--- src/rtl/alu_pkg.sv ---
// alu_pkg: shared definitions for the pipelined ALU.
//   - ALUFun operation codes (6-bit)
//   - operation group encoding taken from ALUFun[5:4]
//   - is_legal(): true for any ALUFun value the ALU implements
package alu_pkg;

    localparam logic [5:0] ADD   = 6'b000000;
    localparam logic [5:0] SUB   = 6'b000001;
    localparam logic [5:0] AND   = 6'b011000;
    localparam logic [5:0] OR    = 6'b011110;
    localparam logic [5:0] XOR   = 6'b010110;
    localparam logic [5:0] NOR   = 6'b010001;
    localparam logic [5:0] PASSA = 6'b011010;
    localparam logic [5:0] SLL   = 6'b100000;
    localparam logic [5:0] SRL   = 6'b100001;
    localparam logic [5:0] SRA   = 6'b100011;
    localparam logic [5:0] EQ    = 6'b110011;
    localparam logic [5:0] NEQ   = 6'b110001;
    localparam logic [5:0] LT    = 6'b110101;
    localparam logic [5:0] LEZ   = 6'b111101;
    localparam logic [5:0] LTZ   = 6'b111011;
    localparam logic [5:0] GTZ   = 6'b111111;

    typedef enum logic [1:0] {
        GRP_ADD   = 2'b00,
        GRP_LOGIC = 2'b01,
        GRP_SHIFT = 2'b10,
        GRP_CMP   = 2'b11
    } grp_e;

    function automatic logic is_legal(input logic [5:0] fun);
        case (fun)
            ADD, SUB,
            AND, OR, XOR, NOR, PASSA,
            SLL, SRL, SRA,
            EQ, NEQ, LT, LEZ, LTZ, GTZ: return 1'b1;
            default:                    return 1'b0;
        endcase
    endfunction

endpackage

--- src/rtl/alu_pipe_stage.sv ---
// alu_pipe_stage: generic valid/ready register slice.
//   clk, reset      clock, asynchronous active-low reset
//   in_valid/ready  upstream handshake, in_data payload
//   out_valid/ready downstream handshake, out_data payload
// The slice loads whenever it is empty or its content is being taken,
// so a held entry is never overwritten. in_ready is combinational from
// out_ready (no skid buffer).
module alu_pipe_stage #(
    parameter int unsigned DW = 8
) (
    input  logic          clk,
    input  logic          reset,
    input  logic          in_valid,
    output logic          in_ready,
    input  logic [DW-1:0] in_data,
    output logic          out_valid,
    input  logic          out_ready,
    output logic [DW-1:0] out_data
);

    assign in_ready = !out_valid || out_ready;

    always_ff @(posedge clk or negedge reset) begin
        if (!reset) begin
            out_valid <= 1'b0;
            out_data  <= '0;
        end else if (in_ready) begin
            out_valid <= in_valid;
            if (in_valid) begin
                out_data <= in_data;
            end
        end
    end

endmodule

--- src/rtl/alu_pipe.sv ---
// alu_pipe: two-stage pipelined ALU with valid/ready on both sides.
//   clk, reset          clock, asynchronous active-low reset
//   in_valid/in_ready   operation handshake
//   ALUFun, Sign, A, B  operation code, signed mode, operands
//                       (A[SHW-1:0] = shift amount, B = shifted value)
//   out_valid/out_ready result handshake
//   S, Z, V, N, err     result, zero, overflow, negative, illegal-code
// Stage 1 registers the operands together with the add/sub sum and the
// decoded group; stage 2 selects the group result and registers S/flags.
// WIDTH must be >= 8 and a power of two.
module alu_pipe
    import alu_pkg::*;
#(
    parameter  int WIDTH = 32,
    localparam int SHW   = $clog2(WIDTH)
) (
    input  logic             clk,
    input  logic             reset,
    input  logic             in_valid,
    output logic             in_ready,
    input  logic [5:0]       ALUFun,
    input  logic             Sign,
    input  logic [WIDTH-1:0] A,
    input  logic [WIDTH-1:0] B,
    output logic             out_valid,
    input  logic             out_ready,
    output logic [WIDTH-1:0] S,
    output logic             Z,
    output logic             V,
    output logic             N,
    output logic             err
);

    typedef struct packed {
        logic [5:0]       fun;
        logic             sign;
        logic [WIDTH-1:0] a;
        logic [WIDTH-1:0] b;
        logic [WIDTH:0]   sum;
        grp_e             grp;
        logic             legal;
    } s1_t;

    typedef struct packed {
        logic [WIDTH-1:0] s;
        logic             z;
        logic             v;
        logic             n;
        logic             err;
    } s2_t;

    s1_t  s1_in, s1_q;
    s2_t  s2_in, s2_q;
    logic s1_valid;
    logic s2_ready;

    // ---------------- stage 1 input ----------------
    logic [WIDTH-1:0] b_in_eff;

    assign b_in_eff = ALUFun[0] ? ~B : B;

    always_comb begin
        s1_in.fun   = ALUFun;
        s1_in.sign  = Sign;
        s1_in.a     = A;
        s1_in.b     = B;
        s1_in.sum   = {1'b0, A} + {1'b0, b_in_eff} + {{WIDTH{1'b0}}, ALUFun[0]};
        s1_in.grp   = grp_e'(ALUFun[5:4]);
        s1_in.legal = is_legal(ALUFun);
    end

    alu_pipe_stage #(.DW($bits(s1_t))) u_stage1 (
        .clk       (clk),
        .reset     (reset),
        .in_valid  (in_valid),
        .in_ready  (in_ready),
        .in_data   (s1_in),
        .out_valid (s1_valid),
        .out_ready (s2_ready),
        .out_data  (s1_q)
    );

    // ---------------- stage 2 result select ----------------
    logic [WIDTH-1:0] a_q, b_q, b_eff_q, sum_q;
    logic             carry_q, is_sub;
    logic [SHW-1:0]   shamt;
    logic [WIDTH-1:0] res;
    logic             cond, ovf, neg, bad;

    assign a_q     = s1_q.a;
    assign b_q     = s1_q.b;
    assign is_sub  = s1_q.fun[0];
    assign b_eff_q = is_sub ? ~b_q : b_q;
    assign sum_q   = s1_q.sum[WIDTH-1:0];
    assign carry_q = s1_q.sum[WIDTH];
    assign shamt   = a_q[SHW-1:0];

    always_comb begin
        res  = '0;
        cond = 1'b0;
        ovf  = 1'b0;
        neg  = 1'b0;
        bad  = 1'b0;

        case (s1_q.grp)
            GRP_ADD: begin
                res = sum_q;
                if (s1_q.sign) begin
                    // Signed overflow: both addends agree in sign but the sum does not.
                    ovf = (a_q[WIDTH-1] == b_eff_q[WIDTH-1]) && (sum_q[WIDTH-1] != a_q[WIDTH-1]);
                    neg = sum_q[WIDTH-1];
                end else begin
                    // For SUB the carry-out of A + ~B + 1 is the inverted borrow.
                    ovf = is_sub ? !carry_q : carry_q;
                    neg = is_sub && !carry_q;
                end
            end
            GRP_LOGIC: begin
                case (s1_q.fun)
                    AND:     res = a_q & b_q;
                    OR:      res = a_q | b_q;
                    XOR:     res = a_q ^ b_q;
                    NOR:     res = ~(a_q | b_q);
                    PASSA:   res = a_q;
                    default: res = '0;
                endcase
            end
            GRP_SHIFT: begin
                case (s1_q.fun)
                    SLL:     res = b_q << shamt;
                    SRL:     res = b_q >> shamt;
                    SRA:     res = $signed(b_q) >>> shamt;
                    default: res = '0;
                endcase
            end
            GRP_CMP: begin
                case (s1_q.fun)
                    EQ:      cond = (a_q == b_q);
                    NEQ:     cond = (a_q != b_q);
                    LT:      cond = s1_q.sign ? ($signed(a_q) < $signed(b_q)) : (a_q < b_q);
                    LEZ:     cond = a_q[WIDTH-1] || (a_q == '0);
                    LTZ:     cond = a_q[WIDTH-1];
                    GTZ:     cond = !a_q[WIDTH-1] && (a_q != '0);
                    default: cond = 1'b0;
                endcase
                res = {{(WIDTH-1){1'b0}}, cond};
            end
            default: res = '0;
        endcase

        // Illegal codes override whatever the group produced.
        if (!s1_q.legal) begin
            res = '0;
            ovf = 1'b0;
            neg = 1'b0;
            bad = 1'b1;
        end

        s2_in.s   = res;
        s2_in.z   = (res == '0);
        s2_in.v   = ovf;
        s2_in.n   = neg;
        s2_in.err = bad;
    end

    alu_pipe_stage #(.DW($bits(s2_t))) u_stage2 (
        .clk       (clk),
        .reset     (reset),
        .in_valid  (s1_valid),
        .in_ready  (s2_ready),
        .in_data   (s2_in),
        .out_valid (out_valid),
        .out_ready (out_ready),
        .out_data  (s2_q)
    );

    assign S   = s2_q.s;
    assign Z   = s2_q.z;
    assign V   = s2_q.v;
    assign N   = s2_q.n;
    assign err = s2_q.err;

endmodule

--- config.mk ---
export PLATFORM = ihp-sg13g2
export DESIGN_NAME = alu_pipe
export DESIGN_NICKNAME = d
export VERILOG_FILES = /design/src/rtl/alu_pkg.sv /design/src/rtl/alu_pipe_stage.sv /design/src/rtl/alu_pipe.sv
export SDC_FILE = /design/constraint.sdc
export NUM_CORES = 1
export LEC_CHECK = 0
export BUFFER_PORTS_ARGS = -buffer_cell sg13g2_buf_2
export CAP_MARGIN = 20
export CORE_ASPECT_RATIO = 0.5
export CORE_MARGIN = 24
export CORE_UTILIZATION = 49
export DETAILED_ROUTE_END_ITERATION = 7
export MAX_ROUTING_LAYER = Metal4
export PLACE_DENSITY = 0.7
export REMOVE_ABC_BUFFERS = 1
export SLEW_MARGIN = 10
export SYNTH_ARGS = -nofsm -noshare
export SYNTH_HDL_FRONTEND = slang
export SYNTH_HIERARCHICAL = 1
export SYNTH_SLANG_ARGS = --single-unit
--- constraint.sdc ---
create_clock -name clk -period 3.8 [get_ports clk]
set_clock_uncertainty 0.2 [all_clocks]
set_input_delay 0.38 -clock clk [delete_from_list [all_inputs] [get_ports clk]]
set_output_delay 0.38 -clock clk [all_outputs]
set_load 0.05 [all_outputs]
==> impl_metrics.toml, run 1 <==
[setup_path]
r2r_slack_ns = 0.76
path_class = "primary input to flip-flop"
cpLargestDelayFamily = "simple AND/OR/NAND/NOR gates"
worstPathCellList = "buf_2 > buf_1 > and2_1 > o21ai_1 > nand4_1 > and4_1 > nor2_2 > o21ai_1 > nand4_1 > buf_1 > nand4_1 > nand4_1 > o21ai_1 > a22oi_1 > nor4_2 > nor2_1 > xnor2_1 > mux2_1"
path_common_cell = "nand4_1"
cp_max_fo = 7
crit_arrival_ns = 3.12
cp.buffers_inverters = 3
crit_path_start_kind = "primary input"
critPathMaxStageDelay_ns = 0.24
r2r_start = "u_stage1/out_data[68]"
critPathLaunch = "ALUFun[0]"
cp-end-kind = "flip-flop"
critPathRequiredTime_ns = 3.79
crit_slowest_cell = "o21ai_1"

[synthesis]
synth_seq_cells = 145
yosys_most_used_dff = "dfrbpq_1"
netlist_area_um2 = 29100
avgSynthCellArea_um2 = 13.6
yosysUniqueCellTypes = 38
synth_top_cell_area_share_pct = 24.4
yosysTopAreaCell = "dfrbpq_1"
synth_area_leaders = "dfrbpq_1 24%, mux2_1 16%, o21ai_1 7.7%"
yosys_warnings = 5
synth-seq-area-share_pct = 24.4
netlist_instances = 2142

[drt]
vias = 15800
drt_iter0_markers = 1155
drc = 0
dr.pass1.iters = 7
vias_per_cell = 6.88
wl_per_cell_um = 31.6
antenna_left = 0
wl_um = 72700

[floorplanning]
nWellTaps = 0
die_y_um = 220
core_um2 = 57300
start_util_pct = 50.8
ioPinCount = 113
die_area_um2 = 86500
rows = 44
die_w_um = 393

[layout]
syn_to_final_growth_pct = 8.66
multi_input_comb_area_um2 = 18900
final_cells = 2301
layout_common_cells = "258 x mux2_1, 253 x buf_1, 246 x o21ai_1"
fillers = 3254
mostFrequentLayoutCell = "mux2_1"
drive_above_1_share_pct = 8.43
regArea_um2 = 7100
nets = 2363
final_area_um2 = 31600
diodes = 0

[global_route]
grt_max_degree = 17
grt_pass1_vias = 15400
gr-usage-metal2_pct = 23.2
metal3_usage_pct = 19.4
grt_usage_pct = 14.7
metal4_usage_pct = 0.305
busiest_layer = "Metal2"
grt_remaining_overflow = 0
grt_pass1_wl_um = 108000
antenna_found_initial = 0

[cts]
htree_levels = 5
cts.sinks = 145
postCtsSetupBuffers = 0
cts-root-buf = "buf_16"
clock_path_buffers = 3
cts_tree = "done"
cts_made_buffers = 49
clock_latency_ns = 0.31
path_clk_slew_ns = 0.02

[sta]
drv_slew = 0
worst_pin_slew_ns = 0.711
min_period_ns = 3.13
setup-tns-final_ns = 0
rsz0062_at_grt = "false"
hold_viol_final = 0
relSlewSlack_pct = 71.6
setup_violations = 0
fin_ws_ns = 0.665
fmax_mhz = 319
fin_crit_sh_pct = 82.5
fanout_violations = 1

[placement]
dp_cells = 2235
place_area_um2 = 29300
pre_cts_slack_ns = 0.417
place_hpwl_um = 59300
place_congestion = 0.802
io_buffers = 112

[run_status]
outcome = "finished with violations"
violations = "max-fanout violations"

[power]
power.leakage_nw = 1790
ir_drop_mv = 8.43
power_density_nw_per_um2 = 239
finalPower_mw = 7.55

[min_path]
hold_class = "primary input to flip-flop"
min-delay-start = "out_ready"

[run]
drv_cap = 0
[worst register-to-register path: cells and delay by family, from the launching register on]
kind            cells  stage delay (ns)
simple gates        4             0.66
buf+inv             4             0.72
mux                 2             0.30
flops               1             0.22
compound gates      6             0.82
[kinds of logic after synthesis]
| family | share of synthesized area (%) |
|---|---|
| mux | 20.4 |
| flops | 24.4 |
| compound gates | 19.2 |
| simple gates | 18.8 |
| xor+xnor | 6.33 |
| buf+inv | 10.9 |
[flip-flops by register name (all words and copies together), names as in the netlist]
register	cells
u_stage2/out_valid	1
u_stage1/out_valid	1
u_stage1/out_data	107
u_stage2/out_data	36
[what timing repair did]
item | CTS | global route
hold buffers | 0 | 2
resized for setup | 0 | 0
endpoints found under the hold margin | 0 | 2
[stage by stage]
step	util (%)	hold WS, ns
floorplan	-	0.0929
global placement	51.1	0.0976
detailed placement	51.1	0.106
CTS	55.1	0.00620
global route	55.2	0.0281
finish	55.2	0.0984
[path summary, 6_finish.rpt]
kind                                           to  cells past startpoint
max                         u_stage1/out_data[34]                     18
min                            u_stage2/out_valid                      3
max reg2reg                  u_stage2/out_data[3]                     16
min reg2reg                    u_stage2/out_valid                      2
max in group asynchronous  u_stage1/out_data[106]                      4
min in group asynchronous   u_stage1/out_data[38]                      2
[power breakdown]
part	total [mW]	switching, mW	internal [mW]
Sequential	2.62	0.200	2.42
Clock	2.55	0.677	1.88
Combinational	2.37	1.36	1.01
Total	7.55	2.24	5.31
[cell type report]
| class | count | area share [%] |
|---|---|---|
| clock buffer | 49 | 7.03 |
| multi-input combinational | 1639 | 59.6 |
| inverter | 80 | 1.38 |
| timing repair buffer | 373 | 9.29 |
| clock inverter | 15 | 0.258 |
| sequential | 145 | 22.5 |
[Yosys cell counts (11+ instances only)]
library cell	count
a22oi_1	52
a221oi_1	35
nand4_1	20
dfrbpq_1	145
a21o_1	26
mux4_1	26
and2_1	49
xor2_1	37
nand2b_1	40
buf_8	14
nor2b_1	42
a21oi_1	212
mux2_2	13
nor4_1	29
or2_1	11
mux2_1	258
nor3_1	38
xnor2_1	90
buf_2	50
nand3_1	53
nor2_1	196
o21ai_1	246
buf_1	199
inv_1	79
nand2_1	125
[routing by layer]
layer	up-vias	wire (um)
Metal5	-	0
Metal2	7353	32100
Metal3	606	36800
Metal1	7861	-
Metal4	0	3850
No activity file was read; power rests on OpenSTA's default activity.
==> run 2: changes to the inputs <==
- clock period: 3.8 -> 3 ns (I/O delays scaled with it)
==> impl_metrics.toml, run 2 (synthesis results as in run 1) <==
[drt]
wl_per_cell_um = 30.8
dr_wl_metal3_um = 37600
vias = 16300
drt_iter0_markers = 1094
wl_um = 74000
dr.pass1.iters = 5
wl_metal2_um = 32600
drc = 0
metal4_length_um = 3810
vias_per_cell = 6.78
antenna_left = 0

[global_route]
grt_pass1_vias = 16200
grt_max_degree = 17
grt_usage_pct = 15.0
grt_pass1_wl_um = 111000
antenna_found_initial = 0
grt_remaining_overflow = 0

[setup_path]
r2r_start = "u_stage1/out_data[65]"
cp-end-kind = "flip-flop"
r2r_cells = 17
crit_arrival_ns = 2.92
critPathRequiredTime_ns = 2.97
worstSetupEndpoint = "u_stage1/out_data[34]"
critPathLaunch = "B[2]"
cp_max_fo = 7
r2r_slack_ns = 0.13
crit_path_start_kind = "primary input"
path_class = "primary input to flip-flop"
r2r-end = "u_stage2/out_data[3]"

[layout]
syn_to_final_growth_pct = 12.7
regMostFlops = "u_stage1/out_data"
mostFrequentLayoutCell = "buf_1"
top_regs = "u_stage1/out_data: 107 flops, u_stage2/out_data: 36 flops"
largest_reg_flops = 107
layout_common_cells = "291 x buf_1, 258 x mux2_1, 246 x o21ai_1"
fillers = 3159
diodes = 0
drive_above_1_share_pct = 9.50
nets = 2463

[floorplanning]
die_y_um = 220
ioPinCount = 113
die_area_um2 = 86500
die_w_um = 393
nWellTaps = 0
rows = 44
core_um2 = 57300
start_util_pct = 50.8

[cts]
cts-root-buf = "buf_16"
cts_made_buffers = 49
clock_latency_ns = 0.30
cts.sinks = 145
htree_levels = 5
path_clk_slew_ns = 0.02
cts_tree = "done"
clock_path_buffers = 3

[sta]
hold_viol_final = 0
worst_pin_slew_ns = 0.573
setup_violations = 0
min_period_ns = 2.95
fmax_mhz = 339
fin_crit_sh_pct = 98.2
fanout_violations = 1
relSlewSlack_pct = 77.1
fin_ws_ns = 0.0541
drv_slew = 0

[power]
power_density_nw_per_um2 = 294
ir_drop_mv = 6.85
power.leakage_nw = 1750
finalPower_mw = 9.64

[run_status]
outcome = "finished with violations"
violations = "max-fanout violations"

[placement]
pre_cts_slack_ns = -0.109
place_congestion = 0.813
io_buffers = 112
place_hpwl_um = 60100

[min_path]
hold_class = "primary input to flip-flop"

[run]
drv_cap = 0
[run 2: per-stage QoR]
| step | std cells | hold slack, ns | utilization (%) | instance area (um^2) | TNS (ns) |
|---|---|---|---|---|---|
| 2_1_floorplan | 1864 | 0.0929 | - | 26400 | -3.31 |
| 3_3_place_gp | 2295 | 0.0956 | 52.1 | 29900 | -0.154 |
| 3_5_place_dp | 2295 | 0.101 | 52.1 | 29900 | -0.227 |
| 4_1_cts | 2371 | 0.0108 | 56.5 | 32400 | 0 |
| 5_1_grt | 2401 | -0.00213 | 57.2 | 32800 | -0.0141 |
| 6_report | 2401 | 0.0512 | 57.2 | 32800 | 0 |
[run 2: critical path, cell delays in order]
cell	delay, ns
dlygate4sd3_1	0.37
buf_2	0.11
inv_1	0.05
a221oi_1	0.14
a21o_1	0.13
and4_2	0.20
nor2_2	0.05
o21ai_1	0.08
buf_2	0.11
nand4_1	0.18
buf_2	0.18
nand4_1	0.06
nand4_1	0.17
o21ai_1	0.20
a22oi_1	0.15
nor4_2	0.15
nor2_1	0.07
xnor2_1	0.09
mux2_1	0.12
[run 2: layout make-up]
type	count	area [um^2]	share of cell area, %
clock buffers	49	2220	6.77
clock inverters	15	81.6	0.249
inverters	80	437	1.33
multi-input cells	1639	18900	57.5
flip-flops and latches	145	7100	21.6
repair buffers	473	4100	12.5
[run 2: report_power, final]
group,switching (mW),total [mW],internal (mW)
sequential,0.254,3.32,3.07
combinational,1.76,3.11,1.35
clock,0.836,3.21,2.38
total,2.85,9.64,6.79
[run 2: how the worst min path moves through the flow]
stage	from	to	slack, ns	depth (start not counted)
after global routing	A[16]	u_stage1/out_data[84]	-0.002	2
after CTS	A[5]	u_stage1/out_data[73]	0.01	2
after detailed placement	u_stage1/out_valid	u_stage2/out_valid	0.10	1
after floorplan	u_stage1/out_valid	u_stage2/out_valid	0.09	1
final	B[26]	u_stage1/out_data[62]	0.05	2
after global placement	u_stage1/out_valid	u_stage2/out_valid	0.1	1
[run 2: metal layers]
layer	vias to the layer above	share of wire, %	global-route usage (%)
Metal1	8091	-	-
Metal2	7566	44	23.0
Metal3	626	51	20.2
Metal4	0	5.2	0.340
Metal5	-	0	-
[run 2: repair_timing]
action,in CTS,in global routing
setup endpoints to repair,0,5
setup buffers,0,8
resized for setup,0,5
hold buffers,12,22
hold endpoints to repair,14,22
==> run 3: changes to the inputs <==
- BUFFER_PORTS_ARGS: -buffer_cell sg13g2_buf_2 -> not set
- DONT_BUFFER_PORTS: not set -> 1
- PLACE_DENSITY: 0.7 -> 0.67
- SYNTH_HIERARCHICAL: 1 -> not set
==> impl_metrics.toml, run 3 <==
[global_route]
grt_max_degree = 144
grt_pass1_vias = 16200
grt_remaining_overflow = 0
grt_usage_pct = 16.0
grt_pass1_wl_um = 117000
antenna_found_initial = 0

[synthesis]
synth_comb_area_leader = "simple AND/OR/NAND/NOR gates"
synth_xor_area_share_pct = 6.20
netlist_instances = 2237
synth_top_cell_area_share_pct = 24.1
avgSynthCellArea_um2 = 13.0
synth-seq-area-share_pct = 24.1
yosysMostFrequentCell = "o21ai_1"
synth_compound_area_share_pct = 19.4
synthTopCellsByCount = "269 x o21ai_1, 226 x nand2_1, 206 x buf_1"
yosys_warnings = 2
synth_simple_gate_area_share_pct = 25.0
muxShareOfSynthArea_pct = 14.3
yosys_most_used_dff = "dfrbpq_1"
yosysUniqueCellTypes = 39
yosysTopAreaCell = "dfrbpq_1"
netlist_area_um2 = 29100
synth_seq_cells = 143
synth_area_leaders = "dfrbpq_1 24%, mux2_1 9.5%, o21ai_1 8.4%"

[layout]
syn_to_final_growth_pct = 9.39
mostFrequentLayoutCell = "o21ai_1"
nets = 2385
fillers = 3196
regArea_um2 = 7010
top_regs = "u_stage1.out_data: 105 flops, u_stage2.out_data: 36 flops"
drive_above_1_share_pct = 3.96
final_cells = 2323
multi_input_comb_area_um2 = 18900
utilization_pct = 55.5
regMostFlops = "u_stage1.out_data"
largest_reg_flops = 105
layout_common_cells = "269 x o21ai_1, 226 x nand2_1, 214 x buf_1"
diodes = 0

[power]
ir_drop_mv = 4.24
power.leakage_nw = 1790
finalPower_mw = 9.43
power_density_nw_per_um2 = 297

[placement]
place_congestion = 0.806
place_hpwl_um = 61700
io_buffers = 0
dp_cells = 2182

[sta]
hold_viol_final = 67
fmax_mhz = 346
rsz0062_at_grt = "false"
setup_violations = 0
fin_crit_sh_pct = 96.3
drv_slew = 0
worst_pin_slew_ns = 1.09
hold_slack_ns = -0.0440
fanout_violations = 1
setup-tns-final_ns = 0
relSlewSlack_pct = 56.4
min_period_ns = 2.89

[run_status]
outcome = "finished with violations"
violations = "negative hold slack, max-fanout violations"

[drt]
antenna_left = 0
dr.pass1.iters = 5
drt_iter0_markers = 1227
wl_um = 78600
vias_per_cell = 7.17
vias = 16700
drc = 0
wl_per_cell_um = 33.8

[cts]
cts_tree = "done"
cts.sinks = 143
cts_made_buffers = 49
clock_path_buffers = 3
path_clk_slew_ns = 0.02
cts-root-buf = "buf_16"
clock_latency_ns = 0.30
htree_levels = 5
cts_resized = 0

[floorplanning]
die_w_um = 392
start_util_pct = 50.8
die_area_um2 = 86400
die_y_um = 220
core_um2 = 57200
nWellTaps = 0
ioPinCount = 113
rows = 44

[setup_path]
crit_path_start_kind = "flip-flop"
crit_arrival_ns = 2.86
path_class = "flip-flop to flip-flop"
critPathRequiredTime_ns = 2.97
cp_max_fo = 7
cp-end-kind = "flip-flop"

[min_path]
hold_class = "primary input to async pin"

[run]
drv_cap = 0
[run 3: cell count changes after synthesis, sizes merged, moves of 16 or more]
cell / change
or2: +16
a22oi: +16
mux2: -119
nand2: +100
buf: +20
a21oi: -43
nand2b: +18
nor2: -68
nand3: +16
o21ai: +23
nor3: +55
[run 3: critical path, cell delays in order, from the launching register on]
cell      delay (ns)
dfrbpq_1        0.27
inv_1           0.11
buf_1           0.23
mux2_1          0.24
a22oi_1         0.23
nand3_1         0.18
nand3_1         0.11
a21oi_1         0.08
nor4_1          0.39
nand4_1         0.22
nor4_1          0.22
nand4_1         0.15
o21ai_1         0.12
[run 3: power breakdown]
group	switching [mW]	internal, mW	total, mW
clock	0.837	2.38	3.22
sequential	0.434	3.03	3.46
combinational	1.54	1.21	2.75
total	2.81	6.61	9.43
[run 3: logic make-up after synthesis]
group	count (synthesis)
AOI/OAI and AO/OA	573
xor gates and xnor gates	124
buffers and inverters	379
DFF	143
muxes	189
and+or+nand+nor	829
[run 3: final timing paths]
path	start	endpoint	slack [ns]	cells past startpoint
max in group asynchronous	reset	u_stage2.out_valid	2.52	0
max reg2reg	u_stage1.out_data[69]	u_stage2.out_data[3]	0.11	12
min reg2reg	u_stage1.out_data[31]	u_stage1.out_data[31]	0.08	2
min	reset	u_stage1.out_data[85]	-0.04	0
max	u_stage1.out_data[69]	u_stage2.out_data[3]	0.11	12
min in group clk	A[16]	u_stage1.out_data[19]	0.06	3
[run 3: area by class of cell]
class                   count  share of cell area (%)
clock buffers              49                    6.99
multi-input cells        1715                    59.4
repair buffers            320                    9.90
flip-flops and latches    143                    22.0
clock inverters            15                   0.257
inverters                  81                    1.42
[run 3: metrics by stage]
step | worst slack, ns | area (um^2)
after floorplan | -0.968 | 26300
after global placement | 0.204 | 28200
after detailed placement | 0.166 | 28200
after CTS | 0.199 | 31700
after global routing | 0.0464 | 31800
final | 0.110 | 31800
[run 3: repair_timing]
action | in CTS | in global routing
hold buffers | 71 | 6
setup buffers | 0 | 0
endpoints found under the hold margin | 79 | 6
[run 3: per-layer routing]
layer   wire length [um]  track usage, %  up-vias  part of all wire (%)
Metal2             33400            24.3     7854                    42
Metal1                 -               -     8055                     -
Metal3             40100            21.5      742                    51
Metal4              5140           0.743        0                   6.5
Metal5                 0               -        -                     0
